===== src/rtl/wb_pkg.sv =====
// Shared types and helpers for the write-back sequencer: FSM state encoding,
// write-back mux select codes and the source normalization function.
package wb_pkg;

    typedef enum logic [1:0] {
        IDLE     = 2'b00,
        WAIT_MEM = 2'b01,
        WRITE    = 2'b10
    } wb_state_t;

    localparam logic [1:0] WB_SEL_MEM = 2'b00;
    localparam logic [1:0] WB_SEL_ALU = 2'b01;
    localparam logic [1:0] WB_SEL_PC4 = 2'b10;

    // Encoding 11 is an alias of PC+4, so the mux only ever sees three codes.
    function automatic logic [1:0] wb_norm_sel(input logic [1:0] sel);
        return (sel == 2'b11) ? WB_SEL_PC4 : sel;
    endfunction

endpackage


===== src/rtl/wb_timeout_ctr.sv =====
// Load-response watchdog: clearable, enabled up-counter that flags the cycle
// in which it holds MEM_TIMEOUT-1.
module wb_timeout_ctr #(
    parameter int MEM_TIMEOUT = 64
) (
    input  logic i_clk,
    input  logic i_reset,
    input  logic i_clear,
    input  logic i_enable,
    output logic o_tc
);

    localparam int CW = (MEM_TIMEOUT > 2) ? $clog2(MEM_TIMEOUT) : 1;
    localparam logic [CW-1:0] TC_VAL = CW'(MEM_TIMEOUT - 1);

    logic [CW-1:0] r_count;

    // Clear wins over enable so a fresh load always starts from zero.
    always_ff @(posedge i_clk) begin
        if (i_reset) begin
            r_count <= '0;
        end else if (i_clear) begin
            r_count <= '0;
        end else if (i_enable) begin
            r_count <= r_count + CW'(1);
        end
    end

    assign o_tc = (r_count == TC_VAL);

endmodule


===== src/rtl/wb_ctrl.sv =====
// Write-back sequencer for the single register-file write port: accepts one
// retiring instruction, waits for load data if needed, then issues one write.
module wb_ctrl
    import wb_pkg::*;
#(
    parameter int MEM_TIMEOUT = 64,
    parameter int CNT_W       = 32
) (
    input  logic             i_clk,
    input  logic             i_reset,
    input  logic             i_issue_valid,
    output logic             o_issue_ready,
    input  logic [4:0]       i_issue_rd,
    input  logic [1:0]       i_issue_sel,
    input  logic             i_mem_rsp_valid,
    input  logic             i_flush,
    output logic [1:0]       o_sel_wb,
    output logic             o_rf_we,
    output logic [4:0]       o_rf_waddr,
    output logic             o_wb_timeout,
    output logic [CNT_W-1:0] o_retire_cnt
);

    wb_state_t        r_state;
    wb_state_t        w_next_state;

    logic [4:0]       r_rd;
    logic [1:0]       r_sel;
    logic [1:0]       r_sel_wb;
    logic             r_rf_we;
    logic [4:0]       r_rf_waddr;
    logic             r_wb_timeout;
    logic [CNT_W-1:0] r_retire_cnt;

    logic             w_issue_ready;
    logic             w_accept;
    logic [1:0]       w_acc_sel;
    logic             w_rsp_ok;
    logic             w_load_wr;
    logic [4:0]       w_wr_rd;
    logic [1:0]       w_wr_sel;
    logic             w_ctr_en;
    logic             w_timeout_set;
    logic             w_tc;

    wb_timeout_ctr #(
        .MEM_TIMEOUT(MEM_TIMEOUT)
    ) u_timeout_ctr (
        .i_clk    (i_clk),
        .i_reset  (i_reset),
        .i_clear  (w_accept),
        .i_enable (w_ctr_en),
        .o_tc     (w_tc)
    );

    always_ff @(posedge i_clk) begin
        if (i_reset) begin
            r_state <= IDLE;
        end else begin
            r_state <= w_next_state;
        end
    end

    // Flush always lands in IDLE; an in-progress WRITE has already been
    // registered onto the port, so only the follow-on accept is lost.
    always_comb begin
        w_next_state = r_state;
        if (i_flush) begin
            w_next_state = IDLE;
        end else begin
            case (r_state)
                IDLE, WRITE: begin
                    if (w_accept) begin
                        w_next_state = (w_acc_sel == WB_SEL_MEM) ? WAIT_MEM : WRITE;
                    end else begin
                        w_next_state = IDLE;
                    end
                end
                WAIT_MEM: begin
                    if (i_mem_rsp_valid) begin
                        w_next_state = WRITE;
                    end else if (w_tc) begin
                        w_next_state = IDLE;
                    end
                end
                default: w_next_state = IDLE;
            endcase
        end
    end

    always_comb begin
        w_issue_ready = !i_reset && !i_flush && (r_state != WAIT_MEM);
        w_accept      = i_issue_valid && w_issue_ready;
        w_acc_sel     = wb_norm_sel(i_issue_sel);
        w_rsp_ok      = (r_state == WAIT_MEM) && i_mem_rsp_valid && !i_flush;
        w_load_wr     = (w_accept && (w_acc_sel != WB_SEL_MEM)) || w_rsp_ok;
        w_wr_rd       = w_accept ? i_issue_rd : r_rd;
        w_wr_sel      = w_accept ? w_acc_sel : r_sel;
        w_ctr_en      = (r_state == WAIT_MEM) && !i_mem_rsp_valid && !i_flush;
        w_timeout_set = w_ctr_en && w_tc;
    end

    // Write-port registers are loaded on the edge that enters WRITE, so the
    // strobe, address and select all appear together during WRITE.
    always_ff @(posedge i_clk) begin
        if (i_reset) begin
            r_rd         <= '0;
            r_sel        <= WB_SEL_ALU;
            r_sel_wb     <= WB_SEL_ALU;
            r_rf_we      <= 1'b0;
            r_rf_waddr   <= '0;
            r_wb_timeout <= 1'b0;
            r_retire_cnt <= '0;
        end else begin
            r_rf_we <= w_load_wr && (w_wr_rd != 5'd0);
            if (w_load_wr) begin
                r_rf_waddr <= w_wr_rd;
                r_sel_wb   <= w_wr_sel;
            end
            if (w_accept) begin
                r_rd  <= i_issue_rd;
                r_sel <= w_acc_sel;
            end
            if (w_timeout_set) begin
                r_wb_timeout <= 1'b1;
            end
            if (r_rf_we) begin
                r_retire_cnt <= r_retire_cnt + CNT_W'(1);
            end
        end
    end

    assign o_issue_ready = w_issue_ready;
    assign o_sel_wb      = r_sel_wb;
    assign o_rf_we       = r_rf_we;
    assign o_rf_waddr    = r_rf_waddr;
    assign o_wb_timeout  = r_wb_timeout;
    assign o_retire_cnt  = r_retire_cnt;

endmodule

===== config.mk =====
export PLATFORM = ihp-sg13g2
export DESIGN_NAME = wb_ctrl
export DESIGN_NICKNAME = d
export VERILOG_FILES = /design/src/rtl/wb_pkg.sv /design/src/rtl/wb_timeout_ctr.sv /design/src/rtl/wb_ctrl.sv
export SDC_FILE = /design/constraint.sdc
export NUM_CORES = 1
export LEC_CHECK = 0
export BUFFER_PORTS_ARGS = -buffer_cell sg13g2_buf_2
export CORE_MARGIN = 35
export CORE_UTILIZATION = 61
export DETAILED_ROUTE_END_ITERATION = 8
export PLACE_DENSITY = 0.87
export REMOVE_ABC_BUFFERS = 1
export SETUP_SLACK_MARGIN = 0.3
export SLEW_MARGIN = 30
export SYNTH_ARGS = -nofsm -noshare
export SYNTH_HDL_FRONTEND = slang
export SYNTH_SLANG_ARGS = --single-unit

===== constraint.sdc =====
create_clock -name i_clk -period 3.5 [get_ports i_clk]
set_input_delay 0.7 -clock i_clk [delete_from_list [all_inputs] [get_ports i_clk]]
set_output_delay 0.7 -clock i_clk [all_outputs]
set_load 0.1 [all_outputs]

After elaboration in Yosys (flattened, before gate mapping)
Index checks and enable logic that the tools add are counted.
{ "classes": {"n_addsub": 2, "n_eq_ne": 6, "muxes": 8, "reduce_logical": 21} }
{ "op_table": {"columns": ["op", "n"], "rows": [
  ["32-bit by 1-bit adder with 32-bit output (second input constant)", 1],
  ["2-bit 2-to-1 mux", 6],
  ["1-bit logical AND", 10],
  ["6-bit by 1-bit adder with 6-bit output (second input constant)", 1],
  ["6-bit equality test (second input constant)", 1],
  ["2-bit OR reduction", 3],
  ["5-bit 2-to-1 mux", 1],
  ["5-bit nonzero test", 1],
  ["2-bit equality test (second input constant)", 2],
  ["2-bit logical NOT", 2],
  ["2-bit case mux with 2 select lines", 1],
  ["1-bit logical NOT", 3],
  ["3-bit inequality test (second input constant)", 1],
  ["2-bit by 1-bit equality test with 1-bit output (second input constant)", 1],
  ["2-bit by 1-bit inequality test with 1-bit output (second input constant)", 1],
  ["2-bit nonzero test", 1],
  ["1-bit logical OR", 1]
]} }
{ "word_totals": {"register_bits": 56, "input_bits": 12, "out_inout_bits": 42, "wordCells": 46} }

Logic depth before layout (Yosys ltp)
Gate-level depths: netlist (run 1).
{ "logic_depth": {"ltp_word": 7, "ltp_mapped": 7, "depth_no_buf": 4} }

Modules after synthesis
From an unflattened synthesis (run 1), not the netlist that was laid out.
{ "hier_totals": {"cells_unflattened": 272, "area_unflattened_um2": 4904.3} }
{ "by_module_without_submodules": {"columns": ["mod", "n_inst", "cells_each", "area_per_inst_um2", "seq_area_each_um2"], "rows": [
  ["wb_ctrl", 1, 241, 4372.7, 2449.4],
  ["wb_timeout_ctr", 1, 31, 531.6, 293.9]
]} }

Least setup slack after synthesis (run 1)
Ideal clock, no wire load.
{ "synth_timing": {"kind": "input -> output", "start": "in i_flush", "end": "out o_issue_ready", "t_arrival_ns": 1.628, "required_ns": 2.800, "slack_ns": 1.172, "cell_stages": 4, "n_path_buf": 2, "cell_sequence": "buf_2 -> or2_1 -> buf_1 -> nor2_1"} }
{ "synth_between": {"elab_chain_cells": 3} }
{ "synth_rtl": {"columns": ["element", "line_no", "text"], "rows": [
  ["start: declaration", "wb_ctrl.sv:16", "input logic i_flush,"],
  ["1-bit logical NOT", "wb_ctrl.sv:92", "w_issue_ready = !i_reset && !i_flush && (r_state != WAIT_MEM);"],
  ["1-bit logical AND (2 in series)", "wb_ctrl.sv:92", null],
  ["end: declaration", "wb_ctrl.sv:12", "output logic o_issue_ready,"]
]} }
No other way between the ends.

Final worst setup path (run 1)
{ "layout_timing": {"start": "in i_reset", "end": "out o_issue_ready"} }
{ "layout_between": {"elab_chain_cells": 3} }
{ "layout_rtl": {"columns": ["element", "line_no", "text"], "rows": [
  ["start: declaration", "wb_ctrl.sv:10", "input logic i_reset,"],
  ["1-bit logical NOT", "wb_ctrl.sv:92", null],
  ["1-bit logical AND (2 in series)", "wb_ctrl.sv:92", null]
]} }
No other way between the ends.

==> reports/qor.csv, run 1 <==
metric,value,unit
outcome,finished clean,
TritonCTS clock tree,done,
Sink Count,56,
die area,0.0270,mm^2
total CTS buffers,9,
Synth Cell Area,0.00543,mm^2
most frequent CP cell,buf_2,
sequential area share after synthesis,50.5,%
clock latency on the worst-skew pair,230,ps
sequential cell area,0.00274,mm^2
area of the multi-input gates,0.00243,mm^2
Die Ht,164,um
clk root buf,buf_4,
DRT Pass-1 Iters,4,
Setup TNS,0,ps
final antenna-violating net count,0,
Fmax achieved,512,MHz
number of DRC markers in iteration 0,117,
Via-to-Cell Ratio,5.84,
MaxCap Viol Count,0,
slowest cell on the critical path,buf_2,
clock-pin transition on the worst setup and hold timing paths,50,ps
final net count,448,
# DRC,0,
largest net degree at the start of global routing,9,
CORE AREA,0.00853,mm^2
number of port buffers,53,
Post-Route WL,10400,um
synthesized area per cell,17.1,um^2
Die Width,164,um
Tot Pwr,1.15,mW
CTS Hold Bufs,0,
Final Hold Viols,0,
routability cong.,0.533,
post-layout min period,1950,ps
Routed WL per cell,24.0,um
share of cells above drive strength 1,15.4,%
"IR drop worst, VDD",0.00147,V
"Setup Fix Bufs, Post-CTS",0,
Final Worst Setup Slack,1550,ps
Final Skew,3.24,ps
n_taps,0,
Hold Path Class,flip-flop to flip-flop,
# diodes,0,
PwrDens,180,mW/mm^2
max-fanout violation count,0,
Reg2Reg Depth,6,
Max Slew Vio Count,0,
Buf/Inv on CP,2,
post-synthesis instance total,317,
Worst EP arrival,1250,ps
I/O pins,54,
Metal3 routed WL,4220,um
DP HPWL,8400,um
DP Worst Slack,1530,ps
wl on Metal2,5780,um
Worst path depth,4,
routed via count,2535,
"CP delay by family, top",buffers and inverters,
"Top FF cell, synth",dfrbpq_1,
vias in the first global route,2451,
critical path capture point type,primary output,
crit path kind,primary input to primary output,
Metal4 routed WL,393,um
unrepaired setup endpoints after global routing,false,
worst-path cell chain,"buf_2, or2_1, nor2_1, buf_2",
first-pass GRT wire length,15700,um
fill count,381,
"Setup violations, final",0,
Relative slew margins,84.9,%
grt ovf,0,
Netlist cell types,31,
Startpoint Class,primary input,
crit-path max FO,6,
synthesis-stage register bit count,56,
hold path depth,2,
Rows,24,
Worst-Margin Slew,379,ps
Max Buffers Root-to-Sink,2,
Final period util,55.8,%
CTS resizes,0,
GRT Overall Usage,5.16,%
initial antenna violation count,0,
P_leak,160,nW
H-Tree Depth,3,
area grow syn2layout,18.0,%
initial cell density of the core,63.6,%
required time worst endpoint,2800,ps
critical path's largest stage delay,230,ps
Synth warnings,1,
-- layout make-up --
cell class / instances / share of cell area, %
sequential: 56 / 42.8
multi-input combinational: 225 / 37.9
timing repair buffer: 70 / 9.42
tie: 56 / 6.34
clock buffer: 9 / 2.04
inverter: 18 / 1.53
-- synth_stat cells, types with 3 or more instances --
master    count  area share, %
nand3b_1      3           0.70
and4_1       10            2.7
nand4_1       8            1.6
nor4_1       13            2.6
xor2_1        3           0.80
inv_1        18            1.8
nor2b_1      12            2.0
nor3_1       24            4.0
nor2_1       39            5.2
and2_1        9            1.5
buf_4         3           0.80
a221oi_1      9            2.4
nand3_1       8            1.3
buf_2         5           0.84
buf_1         9            1.2
dfrbpq_1     56             51
xnor2_1      12            3.2
or4_1         4            1.1
o21ai_1      10            1.7
a21oi_1      10            1.7
nor4_2        3            1.2
or3_1         4           0.94
mux2_1       14            4.7
nand2_1      14            1.9
a21o_1        8            1.9
-- worst paths after layout --
path                      from  slack [ps]          endpoint
setup / recovery       i_reset        1550     o_issue_ready
hold / removal    o_wb_timeout         300      o_wb_timeout
setup reg to reg       o_rf_we        1710  o_retire_cnt[15]
hold reg to reg   o_wb_timeout         300      o_wb_timeout
-- where the power goes --
part           internal, mW  switching, mW
clock                0.0949          0.125
combinational        0.0172         0.0460
sequential            0.868        0.00294
total                 0.980          0.174
-- through the flow --
step,hold WS [ps],instance area (um^2),utilization (%),cells
after CTS,300,6410,75.1,434
after floorplan,292,5680,-,355
after global routing,319,6410,75.1,434
final,297,6410,75.1,434
after global placement,282,6280,73.6,425
after detailed placement,287,6280,73.6,425
-- layout by cell type, fill, tap and decap left out, types with 4 or more instances in the layout --
| cell | n |
|---|---|
| nor4_1 | 13 |
| xnor2_1 | 12 |
| and4_1 | 10 |
| a221oi_1 | 9 |
| a21oi_1 | 10 |
| nor2b_1 | 12 |
| o21ai_1 | 10 |
| or3_1 | 4 |
| a21o_1 | 8 |
| and2_1 | 9 |
| nand4_1 | 8 |
| nand2_1 | 14 |
| dfrbpq_1 | 56 |
| tiehi | 56 |
| mux2_1 | 14 |
| nand3_1 | 8 |
| nor3_1 | 24 |
| or4_1 | 4 |
| buf_4 | 9 |
| nor2_1 | 39 |
| buf_1 | 17 |
| buf_2 | 53 |
| inv_1 | 18 |
-- worst reg2reg max path, stage delays in order (launching register included) --
cell	delay [ps]
dfrbpq_1	250
nand4_1	360
or4_1	390
buf_1	150
buf_1	160
nor4_1	170
mux2_1	200
-- kinds of logic (layout without fill, tap and decap cells) --
logic type,count (synthesis),count (layout),share of synthesized area [%]
XOR/XNOR,15,15,4.01
other,1,56,0.134
AND/OR/NAND/NOR,159,159,28.4
multiplexers,14,14,4.68
AO/OA/AOI/OAI,37,37,7.62
buffers and inverters,35,97,4.64
flip-flops,56,56,50.5
-- metal layers --
metal | share of wire, % | GRT usage, % | up-vias
Metal5 | 0 | 0 | -
Metal1 | - | - | 1345
Metal4 | 3.8 | 0 | 0
Metal2 | 56 | 13.8 | 1117
Metal3 | 41 | 7.51 | 73
-- registers in the layout, indices dropped and copies added (netlist names) --
register and cells:
o_rf_waddr 5, u_timeout_ctr.r_count 6, o_sel_wb 2, r_rd 5, o_wb_timeout 1, o_rf_we 1, o_retire_cnt 32, r_state 2
r_sel 2
Power figures use the tool's default switching activity.
==> run 2: changes to the inputs <==
- CORE_UTILIZATION: 61 -> 51
- PLACE_DENSITY: 0.87 -> 0.78
- clock period: 3.5 -> 1.7 ns (I/O delays scaled with it)
==> run 2 against run 1 <==
Effect of this change:
- cell count rose by 1.4%
- core utilization decreased by 11 points
- hold slack about the same
- design area up 1.4%
- via count fell by 0.71%
- largest cell class unchanged
==> reports/qor.csv, run 2 (synthesized netlist as in run 1, its figures left out) <==
metric,value,unit
WHS,297,ps
Startpoint Class,flip-flop,
H-Tree Depth,3,
fill count,529,
final antenna-violating net count,0,
Relative slew margins,85.7,%
n_taps,0,
"commonest cells after routing, fill and taps aside","56 x dfrbpq_1, 56 x tiehi, 53 x buf_2",
DP HPWL,8440,um
number of port buffers,53,
post-layout min period,1330,ps
outcome,finished clean,
area of the multi-input gates,0.00243,mm^2
routed via count,2517,
Final period util,78.1,%
crit path kind,flip-flop to flip-flop,
TritonCTS clock tree,done,
Final Skew,6.70,ps
grt ovf,0,
Hold Path Class,flip-flop to flip-flop,
Max Buffers Root-to-Sink,2,
Routed WL per cell,23.9,um
sequential cell area,0.00274,mm^2
GRT Overall Usage,4.69,%
Max Slew Vio Count,0,
total CTS buffers,9,
number of DRC markers in iteration 0,148,
# DRC,0,
max-fanout violation count,0,
Sink Count,56,
largest net degree at the start of global routing,9,
routability cong.,0.517,
"Setup violations, final",0,
Worst-Margin Slew,358,ps
crit-path max FO,7,
Die Ht,173,um
Fmax achieved,753,MHz
Post-Route WL,10500,um
P_leak,249,nW
# diodes,0,
Rows,26,
Largest register FFs,32,
die area,0.0300,mm^2
area grow syn2layout,19.7,%
DRT Pass-1 Iters,4,
"IR drop worst, VDD",0.00332,V
first-pass GRT wire length,16500,um
clock latency on the worst-skew pair,230,ps
share of cells above drive strength 1,15.9,%
unrepaired setup endpoints after global routing,true,
final net count,454,
initial cell density of the core,53.8,%
Via-to-Cell Ratio,5.72,
Final Hold Viols,0,
vias in the first global route,2537,
final std cells w/o fill,440,
Die Width,173,um
CORE AREA,0.0101,mm^2
placed insts,429,
PwrDens,368,mW/mm^2
clk root buf,buf_4,
I/O pins,54,
clock-pin transition on the worst setup and hold timing paths,50,ps
hold path depth,2,
required time worst endpoint,1820,ps
MaxCap Viol Count,0,
Worst EP arrival,1450,ps
Reg2Reg Depth,5,
initial antenna violation count,0,
critical path capture point type,flip-flop,
## run 2: layout make-up
class	count	area share (%)
tie cells	56	6.25
inverters	18	1.51
repair buffers	76	10.7
multi-input cells	225	37.4
clock buffers	9	2.01
flip-flops and latches	56	42.2
## run 2: power by group
| group | internal (mW) | switching [mW] |
|---|---|---|
| clock | 0.196 | 0.268 |
| combinational | 0.0396 | 0.0950 |
| sequential | 1.79 | 0.00661 |
| total | 2.02 | 0.370 |
## run 2: routing by layer
metal   wire length [um]  track usage, %  up-vias
Metal5                 0               0        -
Metal4               192               0        0
Metal3              4630            7.61       47
Metal2              5700            11.5     1111
Metal1                 -               -     1359
## run 2: what timing repair did
item | in CTS | in global routing
pin swaps | 1 | 2
setup endpoints to repair | 2 | 13
setup buffers | 0 | 2
gates resized for setup | 1 | 1
hold buffers | 0 | 0
endpoints found under the hold margin | 0 | 0
gates cloned | 0 | 0
## run 2: critical path, cell delays in order (launching register included)
cell,delay (ps)
dfrbpq_1,250
nand4_1,160
buf_1,160
nor4_1,290
and3_1,200
mux2_1,160
## run 2: worst paths after layout
check | startpoint | endpoint | slack, ps
setup / recovery | o_rf_we | o_retire_cnt[31] | 370
hold / removal | o_wb_timeout | o_wb_timeout | 300
setup reg to reg | o_rf_we | o_retire_cnt[31] | 370
hold reg to reg | o_wb_timeout | o_wb_timeout | 300
## run 2: through the flow
stage | power (mW) | setup WS, ps | util (%) | setup TNS [ps] | cell area, um^2
3_3_place_gp | 1.95 | 335 | 62.9 | 0 | 6350
2_1_floorplan | 1.90 | -164 | - | -1950 | 5680
3_5_place_dp | 1.95 | 311 | 62.9 | 0 | 6350
4_1_cts | 2.42 | 317 | 64.2 | 0 | 6480
5_1_grt | 2.47 | 274 | 64.4 | 0 | 6500
6_report | 2.39 | 372 | 64.4 | 0 | 6500
==> run 3: changes to the inputs <==
- CORE_UTILIZATION: 51 -> 57
- PLACE_DENSITY: 0.78 -> 0.82
- clock period: 1.7 -> 1.3 ns (I/O delays scaled with it)
==> run 3 against run 2 <==
Effect of this change:
- core utilization is 20 points higher
- sequential share of layout area is 6.5 points lower
- clock power is 33% higher
- setup slack worse by 300 ps
- total power is 32% higher
- global-route usage is 1.0 points higher
- clock skew is 3.6 ps lower
- first-iteration DRC count is 58% higher
- die area is 6.3% lower
- wire length is 32% higher
- register-to-register slack worse by 300 ps
- design area is 19% higher
==> reports/qor.csv, run 3 (synthesized netlist as in run 1, its figures left out) <==
metric,value,unit
outcome,finished clean,
fill count,286,
max-fanout violation count,0,
Via-to-Cell Ratio,6.05,
crit-path max FO,5,
initial cell density of the core,59.0,%
MaxCap Viol Count,0,
Relative slew margins,91.0,%
DP HPWL,8950,um
"commonest cells after routing, fill and taps aside","56 x tiehi, 56 x buf_1, 52 x buf_2",
CORE AREA,0.00921,mm^2
Largest register FFs,32,
Worst-Margin Slew,227,ps
required time worst endpoint,1420,ps
Seq pwr share,74.1,%
n_taps,0,
CTS Hold Bufs,0,
crit path kind,flip-flop to flip-flop,
top sig layer,Metal4,
clk root buf,buf_4,
combinational power share,6.4,%
Final Worst Setup Slack,73.3,ps
internal power,2.66,mW
GRT Overall Usage,5.73,%
Max Slew Vio Count,0,
initial antenna violation count,0,
Sink Count,56,
Final Hold Viols,0,
total CTS buffers,9,
routability cong.,0.497,
Clock Power Share,19.5,%
Worst EP arrival,1340,ps
Die Ht,168,um
Startpoint Class,flip-flop,
final antenna-violating net count,0,
number of port buffers,53,
Net Sw Frac,16.0,%
# DRC,0,
Post-Route WL,13900,um
clock latency on the worst-skew pair,230,ps
unrepaired setup endpoints after global routing,true,
routed via count,3072,
Sw Pwr,0.508,mW
Routed WL per cell,27.3,um
Metal4 routed WL,956,um
Final period util,94.4,%
area grow syn2layout,43.0,%
Metal3 routed WL,5380,um
Max Buffers Root-to-Sink,2,
PwrDens,408,mW/mm^2
Die Width,168,um
Rows,25,
DRT Pass-1 Iters,4,
H-Tree Depth,3,
TritonCTS clock tree,done,
post-layout min period,1230,ps
share of cells above drive strength 1,29.9,%
Hold Path Class,primary input to flip-flop,
"Setup violations, final",0,
Fmax achieved,815,MHz
grt ovf,0,
clock-pin transition on the worst setup and hold timing paths,50,ps
final net count,522,
# diodes,0,
WHS,291,ps
DP Worst Slack,41.2,ps
"IR drop worst, VDD",0.00636,V
P_leak,160,nW
number of DRC markers in iteration 0,234,
largest net degree at the start of global routing,9,
die area,0.0281,mm^2
wl on Metal2,7530,um
Setup TNS,0,ps
Final Skew,3.05,ps
vias in the first global route,2765,
critical path capture point type,flip-flop,
I/O pins,54,
first-pass GRT wire length,18600,um
run 3: cell types whose count changed in the layout (fill, tap and decap cells not counted), moves of 12 or more:
cell / delta
nor4_1: -12
dfrbpq_2: +15
nor4_2: +12
dfrbpq_1: -15
buf_8: +24
buf_1: +35
run 3: cell type report:
| class | count | area (um^2) | area share [%] |
|---|---|---|---|
| Sequential cell | 56 | 2770 | 35.7 |
| Clock buffer | 9 | 131 | 1.68 |
| Inverter | 18 | 98.0 | 1.26 |
| Multi-Input combinational cell | 225 | 2680 | 34.5 |
| Timing Repair Buffer | 144 | 1680 | 21.6 |
| Tie cell | 56 | 406 | 5.23 |
run 3: metal layers:
metal / up-vias / track usage [%]
Metal5: - / 0
Metal4: 0 / 0.0927
Metal3: 140 / 7.78
Metal2: 1433 / 15.9
Metal1: 1499 / -
run 3: worst paths after layout:
path                                      start               end  slack [ps]  cells after the start
worst max-delay path            o_retire_cnt[1]  o_retire_cnt[30]          70                      7
worst min-delay path              i_issue_valid        r_state[0]         290                      3
worst max register to register  o_retire_cnt[1]  o_retire_cnt[30]          70                      7
worst min register to register     o_wb_timeout      o_wb_timeout         300                      2
run 3: power groups by stage:
stage / registers (mW) / clock network [mW] / logic [mW]
CTS: 2.34 / 0.636 / 0.181
floorplan: 2.41 / 0 / 0.0694
detailed placement: 2.38 / 0 / 0.175
global placement: 2.38 / 0 / 0.171
global route: 2.34 / 0.677 / 0.219
finish: 2.35 / 0.618 / 0.203
run 3: critical path, stage by stage (launching register included):
cell	delay, ps
dfrbpq_1	190
nand4_1	160
buf_1	100
buf_2	80
buf_8	80
nor4_2	120
nand4_1	200
mux2_1	180
run 3: through the flow:
step                total power, mW  cell area, um^2  std cells  utilization [%]
floorplan                      2.48             5680        355                -
global placement               2.55             6520        450             70.8
detailed placement             2.55             6520        450             70.8
CTS                            3.16             7070        475             76.8
global route                   3.24             7770        508             84.4
finish                         3.17             7770        508             84.4
run 3: repair_timing:
action	4_1_cts	5_1_grt
endpoints found under the setup margin	64	78
gates resized for setup	50	71
setup buffers	16	33
endpoints found under the hold margin	0	0
pin swaps	10	35
